==> src/rtl/mem_arb_pkg.sv <==
// Shared types for the unified-memory port arbiter: FSM states, access owner
// and the memory access size codes.
package mem_arb_pkg;

   typedef enum logic [1:0] {
      ST_IDLE   = 2'd0,
      ST_ACCESS = 2'd1,
      ST_DONE   = 2'd2
   } arbState_e;

   typedef enum logic [1:0] {
      OWN_NONE  = 2'd0,
      OWN_FETCH = 2'd1,
      OWN_DATA  = 2'd2
   } arbOwner_e;

   localparam logic [1:0] SIZE_WORD = 2'b00;
   localparam logic [1:0] SIZE_HALF = 2'b01;
   localparam logic [1:0] SIZE_BYTE = 2'b10;

endpackage

==> src/rtl/mem_arb_wait_counter.sv <==
// Wait-state counter for the memory arbiter: loads the number of extra memory
// cycles when an access is granted and counts down to zero while it runs.
module mem_arb_wait_counter #(
   parameter int CNT_W = 4
) (
   input  logic             Clk,
   input  logic             Reset,
   input  logic             Load,
   input  logic [CNT_W-1:0] LoadValue,
   input  logic             Dec,
   output logic [CNT_W-1:0] Count,
   output logic             Zero
);

   logic [CNT_W-1:0] count_r;

   // Load wins over decrement; the count never wraps below zero
   always_ff @(posedge Clk) begin
      if (Reset) begin
         count_r <= '0;
      end else if (Load) begin
         count_r <= LoadValue;
      end else if (Dec && (count_r != '0)) begin
         count_r <= count_r - CNT_W'(32'd1);
      end else begin
         count_r <= count_r;
      end
   end

   assign Count = count_r;
   assign Zero  = (count_r == '0);

endmodule

==> src/rtl/mem_port_arbiter.sv <==
// Arbiter sharing one single-port memory between instruction fetch (read
// only) and the data-memory stage (load/store). Data has fixed priority over
// fetch; each access occupies WAIT_STATES+1 memory cycles followed by a
// one-cycle DONE state in which the owner's completion pulse is raised.
// Optional feature macro: FETCH_STARVE_GUARD_EN (bounds consecutive data
// grants while fetch is waiting to MAX_DATA_RUN).
module mem_port_arbiter
   import mem_arb_pkg::*;
#(
   parameter int ADDR_W       = 32,
   parameter int DATA_W       = 32,
   parameter int WAIT_STATES  = 2,
   parameter int CNT_W        = 4,
   parameter int MAX_DATA_RUN = 4
) (
   input  logic              Clk,
   input  logic              Reset,
   input  logic              FetchReq,
   input  logic [ADDR_W-1:0] FetchAddr,
   input  logic              DataReq,
   input  logic              DataWe,
   input  logic [1:0]        DataSize,
   input  logic [ADDR_W-1:0] DataAddr,
   input  logic [DATA_W-1:0] DataWData,
   output logic [DATA_W-1:0] RData,
   output logic              FetchDone,
   output logic              DataDone,
   output logic              FetchStall,
   output logic              DataStall,
   output logic              MemEn,
   output logic              MemWe,
   output logic [1:0]        MemSize,
   output logic [ADDR_W-1:0] MemAddr,
   output logic [DATA_W-1:0] MemWData,
   input  logic [DATA_W-1:0] MemRData
);

   localparam logic [CNT_W-1:0] WAIT_LOAD = CNT_W'(WAIT_STATES);
   localparam logic [CNT_W-1:0] CNT_ONE   = CNT_W'(32'd1);
   localparam bit               ZERO_WAIT = (WAIT_STATES == 32'sd0);

   arbState_e         state_r;
   arbOwner_e         owner_r;
   logic              we_r;
   logic [ADDR_W-1:0] addr_r;
   logic [DATA_W-1:0] wData_r;
   logic [1:0]        size_r;
   logic [DATA_W-1:0] rData_r;
   logic              fetchDone_r;
   logic              dataDone_r;
   logic              memEn_r;
   logic              memWe_r;

   logic [CNT_W-1:0]  count_s;
   logic              zero_s;
   logic              countLoad_s;
   logic              countDec_s;
   logic              grantFetch_s;
   logic              grantData_s;
   logic              grant_s;
   logic              starveForce_s;
   logic              nextWe_s;
   logic              lastNext_s;

   mem_arb_wait_counter #(
      .CNT_W (CNT_W)
   ) uWaitCounter (
      .Clk       (Clk),
      .Reset     (Reset),
      .Load      (countLoad_s),
      .LoadValue (WAIT_LOAD),
      .Dec       (countDec_s),
      .Count     (count_s),
      .Zero      (zero_s)
   );

`ifdef FETCH_STARVE_GUARD_EN
   localparam int RUN_W = $clog2(MAX_DATA_RUN + 32'sd1);

   logic [RUN_W-1:0] runCount_r;

   // Count consecutive data grants made while fetch is waiting; any fetch grant clears it
   always_ff @(posedge Clk) begin
      if (Reset) begin
         runCount_r <= '0;
      end else if (grantFetch_s) begin
         runCount_r <= '0;
      end else if (grantData_s && FetchReq && (runCount_r != RUN_W'(MAX_DATA_RUN))) begin
         runCount_r <= runCount_r + RUN_W'(32'd1);
      end else begin
         runCount_r <= runCount_r;
      end
   end

   assign starveForce_s = FetchReq && (runCount_r == RUN_W'(MAX_DATA_RUN));
`else
   // Pure fixed priority: fetch is never forced ahead of data (a run length is never negative)
   assign starveForce_s = FetchReq && (MAX_DATA_RUN < 32'sd0);
`endif

   // Arbitration: IDLE serves data first; DONE hands the port to the other requester only
   always_comb begin
      grantFetch_s = 1'b0;
      grantData_s  = 1'b0;
      case (state_r)
         ST_IDLE: begin
            if (FetchReq && (!DataReq || starveForce_s)) begin
               grantFetch_s = 1'b1;
            end else if (DataReq) begin
               grantData_s = 1'b1;
            end else begin
               grantFetch_s = 1'b0;
               grantData_s  = 1'b0;
            end
         end
         ST_DONE: begin
            if (owner_r == OWN_DATA) begin
               grantFetch_s = FetchReq;
            end else if (owner_r == OWN_FETCH) begin
               grantData_s = DataReq;
            end else begin
               grantFetch_s = 1'b0;
               grantData_s  = 1'b0;
            end
         end
         default: begin
            grantFetch_s = 1'b0;
            grantData_s  = 1'b0;
         end
      endcase
   end

   // Look ahead one cycle so the registered write strobe lands in the final access cycle
   always_comb begin
      grant_s  = grantFetch_s | grantData_s;
      nextWe_s = we_r;
      if (grantData_s) begin
         nextWe_s = DataWe;
      end else if (grantFetch_s) begin
         nextWe_s = 1'b0;
      end else begin
         nextWe_s = we_r;
      end
      if (grant_s) begin
         lastNext_s = ZERO_WAIT;
      end else if ((state_r == ST_ACCESS) && (count_s == CNT_ONE)) begin
         lastNext_s = 1'b1;
      end else begin
         lastNext_s = 1'b0;
      end
      countLoad_s = grant_s;
      countDec_s  = (state_r == ST_ACCESS) && !zero_s;
   end

   // Main FSM: latch the granted request, run the access, pulse the owner's Done
   always_ff @(posedge Clk) begin
      if (Reset) begin
         state_r     <= ST_IDLE;
         owner_r     <= OWN_NONE;
         we_r        <= 1'b0;
         addr_r      <= '0;
         wData_r     <= '0;
         size_r      <= SIZE_WORD;
         rData_r     <= '0;
         fetchDone_r <= 1'b0;
         dataDone_r  <= 1'b0;
         memEn_r     <= 1'b0;
         memWe_r     <= 1'b0;
      end else begin
         fetchDone_r <= 1'b0;
         dataDone_r  <= 1'b0;
         memWe_r     <= lastNext_s & nextWe_s;
         case (state_r)
            ST_IDLE, ST_DONE: begin
               if (grantData_s) begin
                  state_r <= ST_ACCESS;
                  owner_r <= OWN_DATA;
                  we_r    <= DataWe;
                  addr_r  <= DataAddr;
                  wData_r <= DataWData;
                  size_r  <= DataSize;
                  memEn_r <= 1'b1;
               end else if (grantFetch_s) begin
                  state_r <= ST_ACCESS;
                  owner_r <= OWN_FETCH;
                  we_r    <= 1'b0;
                  addr_r  <= FetchAddr;
                  size_r  <= SIZE_WORD;
                  memEn_r <= 1'b1;
               end else begin
                  state_r <= ST_IDLE;
                  owner_r <= OWN_NONE;
                  memEn_r <= 1'b0;
               end
            end
            ST_ACCESS: begin
               if (zero_s) begin
                  state_r     <= ST_DONE;
                  memEn_r     <= 1'b0;
                  fetchDone_r <= (owner_r == OWN_FETCH);
                  dataDone_r  <= (owner_r == OWN_DATA);
                  if (!we_r) begin
                     rData_r <= MemRData;
                  end else begin
                     rData_r <= rData_r;
                  end
               end else begin
                  memEn_r <= 1'b1;
               end
            end
            default: begin
               state_r <= ST_IDLE;
               owner_r <= OWN_NONE;
               memEn_r <= 1'b0;
            end
         endcase
      end
   end

   // Memory strobes are suppressed in the Reset cycle itself so an aborted store never writes
   assign MemEn      = memEn_r & ~Reset;
   assign MemWe      = memWe_r & ~Reset;
   assign MemSize    = size_r;
   assign MemAddr    = addr_r;
   assign MemWData   = wData_r;
   assign RData      = rData_r;
   assign FetchDone  = fetchDone_r;
   assign DataDone   = dataDone_r;
   assign FetchStall = FetchReq & ~fetchDone_r;
   assign DataStall  = DataReq & ~dataDone_r;

endmodule
==> config.mk <==
export PLATFORM = ihp-sg13g2
export DESIGN_NAME = mem_port_arbiter
export DESIGN_NICKNAME = d
export VERILOG_FILES = /design/src/rtl/mem_arb_pkg.sv /design/src/rtl/mem_arb_wait_counter.sv /design/src/rtl/mem_port_arbiter.sv
export SDC_FILE = /design/constraint.sdc
export NUM_CORES = 1
export LEC_CHECK = 0
export BUFFER_PORTS_ARGS = -buffer_cell sg13g2_buf_4
export CORE_UTILIZATION = 46
export CTS_BUF_LIST = sg13g2_buf_8
export CTS_CLUSTER_SIZE = 5
export DETAILED_ROUTE_END_ITERATION = 12
export GPL_TIMING_DRIVEN = 0
export PLACE_DENSITY = 0.77
export SLEW_MARGIN = 10
export SYNTH_ARGS = -nofsm -noshare
export SYNTH_HDL_FRONTEND = slang
export SYNTH_SLANG_ARGS = --single-unit
==> constraint.sdc <==
create_clock -name Clk -period 1.3 [get_ports Clk]
set_input_delay 0.26 -clock Clk [delete_from_list [all_inputs] [get_ports Clk]]
set_output_delay 0.26 -clock Clk [all_outputs]
set_load 0.02 [all_outputs]
==> impl_metrics.py <==
metrics = {
    "clocking": {
        "cts_tree": "built",
        "clock_sinks": 111,
        "cts_buffer_depth": 2,
        "cts-htree-levels": 4,
        "cts.clk_slew.worst_paths_ns": 0.03,
        "cts_root_buf": "buf_8",
        "numCtsBuffers": 17,
        "hold_buffers": 0,
        "clk_latency_ns": 0.23,
    },
    "timing": {
        "fin_crit_sh": 0.9920,
        "hold_viol": 0,
        "tightest_slew_ns": 0.2356,
        "skew_ns": 0.003254,
        "slew_headroom": 0.9060,
        "setup_tns_ns": 0,
        "period_minus_slack_ns": 1.290,
        "slew_viol_final": 0,
        "drv_fanout": 1,
        "setup_viol": 0,
        "fmax_mhz": 775.4,
    },
    "setup_path": {
        "start_kind": "register",
        "crit_fanout": 8,
        "worstSetupEndpointType": "register",
        "cp_top_family": "buffers and inverters",
        "cp_slowest_cell": "dfrbpq_1",
        "r2r_start": "state_r[0]",
        "reg2reg_to": "MemAddr[10]",
        "arrival_ns": 1.35,
        "cp_cell_sequence": "nor2b_1 > o21ai_1 > buf_4 > buf_16 > and2_2 > buf_16 > buf_8 > buf_16 > a221oi_1",
        "worstPathRequired_ns": 1.36,
        "rrSetupSlack_ns": 0.01,
        "path_depth": 9,
        "path_class": "register to register",
        "cp_common_cell": "buf_16",
        "critical_path_buf_inv_count": 5,
        "critPathMaxStageDelay_ns": 0.21,
        "reg2reg_depth": 9,
    },
    "power": {
        "power_density_nw_per_um2": 571.1,
        "ir_drop_uv": 9903,
        "p_leak_nw": 445.5,
        "power_mw": 8.473,
    },
    "place": {
        "gp_congestion": 0.5595,
        "dp_hpwl_mm": 20.96,
        "placed_cells": 927,
        "portBuffers": 238,
    },
    "worst_hold_path": {
        "min_path_type": "input pin to register",
        "min_path_cells": 3,
        "hold_start": "MemRData[29]",
        "hold_end": "RData[29]",
    },
    "global_routing": {
        "grt_pass1_wl_mm": 37.12,
        "grt_pass1_vias": 5193,
        "overflow": 0,
        "grt.total_usage": 0.1054,
        "grt_max_degree": 17,
        "antenna_found_initial": 0,
    },
    "yosys": {
        "ys_warn_count": 1,
        "syn_area_um2": 9409,
        "ys_ff_latch": 111,
        "synth.yosys.seq_area_share": 0.5779,
        "synth.avg_cell_area_um2": 17.52,
        "ys_types": 28,
        "synth_cells": 537,
    },
    "routing": {
        "wl_metal4_um": 546,
        "num_vias": 4989,
        "metal3WireLength_mm": 10.41,
        "wl_per_cell_um": 26.58,
        "drt_first_pass_iters": 4,
        "drt-vias-per-instance": 5.202,
        "drt-total-wl_mm": 25.49,
        "final_antenna_net_count": 0,
        "drt-metal2-wl_mm": 14.47,
        "drc": 0,
        "drtIter0Drc": 253,
    },
    "job": {
        "maxCapViolCount": 0,
    },
    "floorplan": {
        "die-area_um2": 31690,
        "fp.dieH_um": 178.0,
        "rows": 37,
        "io_pins": 239,
        "core-area_um2": 19940,
        "tap_cells": 0,
        "start_util": 0.4719,
        "chipWidth_um": 178.0,
    },
    "layout": {
        "drive_gt1_frac": 0.3942,
        "fin_cells": 959,
        "fin_nets": 1095,
        "fill_cells": 881,
        "syn_to_final_growth_pct": 57.67,
        "num_antenna_cells": 0,
    },
    "outcome": {
        "status": "finished with violations",
        "violations": "fanout limit",
    },
}
sequential cells by signal, indices dropped and copies added, names as in the netlist:
register            count
MemAddr                32
DataDone                1
owner_r                 2
we_r                    1
memWe_r                 1
uWaitCounter.Count      4
MemSize                 2
MemWData               32
FetchDone               1
memEn_r                 1
RData                  32
state_r                 2
area by class of cell:
type | instances | area [um^2] | area share
buffer | 43 | 469.9 | 0.03167
clock buffer | 17 | 401.0 | 0.02703
clock inverter | 1 | 5.443 | 0.0003669
inverter | 35 | 190.5 | 0.01284
multi-input combinational | 344 | 3329 | 0.2244
sequential | 111 | 5441 | 0.3668
tie | 111 | 805.6 | 0.05430
timing repair buffer | 297 | 4193 | 0.2826
repair_timing:
action                     in CTS  in global routing
setup endpoints to repair     101                 78
hold endpoints to repair        0                  0
gates resized for setup        48                 22
setup buffers                   4                 13
pin swaps                       3                  7
report_power, final:
group | total [mW] | internal [mW] | switching (mW)
sequential | 5.08 | 4.97 | 0.100
combinational | 1.63 | 0.836 | 0.791
clock | 1.77 | 0.957 | 0.814
total | 8.47 | 6.77 | 1.70
synth_stat cells:
library cell	instances	area share
a21o_1	2	0.0027
a21oi_1	44	0.042
a21oi_2	30	0.046
a221oi_1	32	0.049
a22oi_1	1	0.0012
and2_1	2	0.0019
and3_1	1	0.0013
buf_1	23	0.018
buf_2	14	0.013
buf_4	5	0.0077
buf_8	4	0.010
dfrbpq_1	111	0.58
inv_1	35	0.020
mux2_1	1	0.0019
nand2_1	135	0.10
nand2_2	30	0.035
nand2b_1	3	0.0029
nand3_1	3	0.0029
nand4_1	1	0.0012
nor2_1	4	0.0031
nor2b_1	9	0.0087
nor3_1	4	0.0039
nor4_1	4	0.0046
nor4_2	1	0.0023
o21ai_1	35	0.034
or3_1	1	0.0013
or4_1	1	0.0015
tiehi	1	0.00077
layout by cell type (no fill, tap or decap), types with 2 or more instances in the layout:
cell / n
a21oi_1: 43
a21oi_2: 31
a221oi_1: 32
buf_1: 47
buf_16: 3
buf_2: 26
buf_4: 251
buf_8: 30
dfrbpq_1: 109
dfrbpq_2: 2
inv_1: 36
nand2_1: 134
nand2_2: 31
nand2b_1: 3
nand3_1: 3
nor2_1: 4
nor2b_1: 8
nor3_1: 4
nor4_1: 4
o21ai_1: 35
tiehi: 111
stage by stage:
stage	utilization	hold WS, ns	worst slack (ns)	area, um^2
global route	0.7441	0.1623	-0.02319	14840
global placement	0.6852	0.2889	-0.09957	13660
detailed placement	0.7005	0.2915	-0.4893	13970
floorplan	-	0.2835	0.1835	10210
CTS	0.7320	0.1736	0.001279	14600
finish	0.7441	0.1867	0.01038	14840
layer usage:
layer	global-route usage	part of all wire
Metal2	0.2781	0.57
Metal4	0.0001428	0.021
Metal5	0.0009044	0.0024
Metal3	0.1556	0.41
worst max path at each step:
stage / end / startpoint / slack (ns)
after floorplan: RData[10] / uWaitCounter.Count[1] / 0.18
after global placement: RData[10] / Reset / -0.1
after detailed placement: MemAddr[10] / FetchReq / -0.49
after CTS: MemAddr[16] / state_r[1] / 0.001
after global routing: MemAddr[10] / state_r[0] / -0.02
final: MemAddr[10] / state_r[0] / 0.01
cells by family after synthesis:
kind of cell,Yosys count,share of synthesized area
other,1,0.0007713
AOI/OAI and AO/OA,144,0.1757
and+or+nand+nor,199,0.1745
DFF,111,0.5779
buffers and inverters,81,0.06923
muxes,1,0.001928
worst min-delay path, cell delays in order:
cell and delay, ns:
buf_4 0.06, nand2_2 0.03, a21oi_2 0.04
Note: power is estimated with default switching activity, not from simulation.
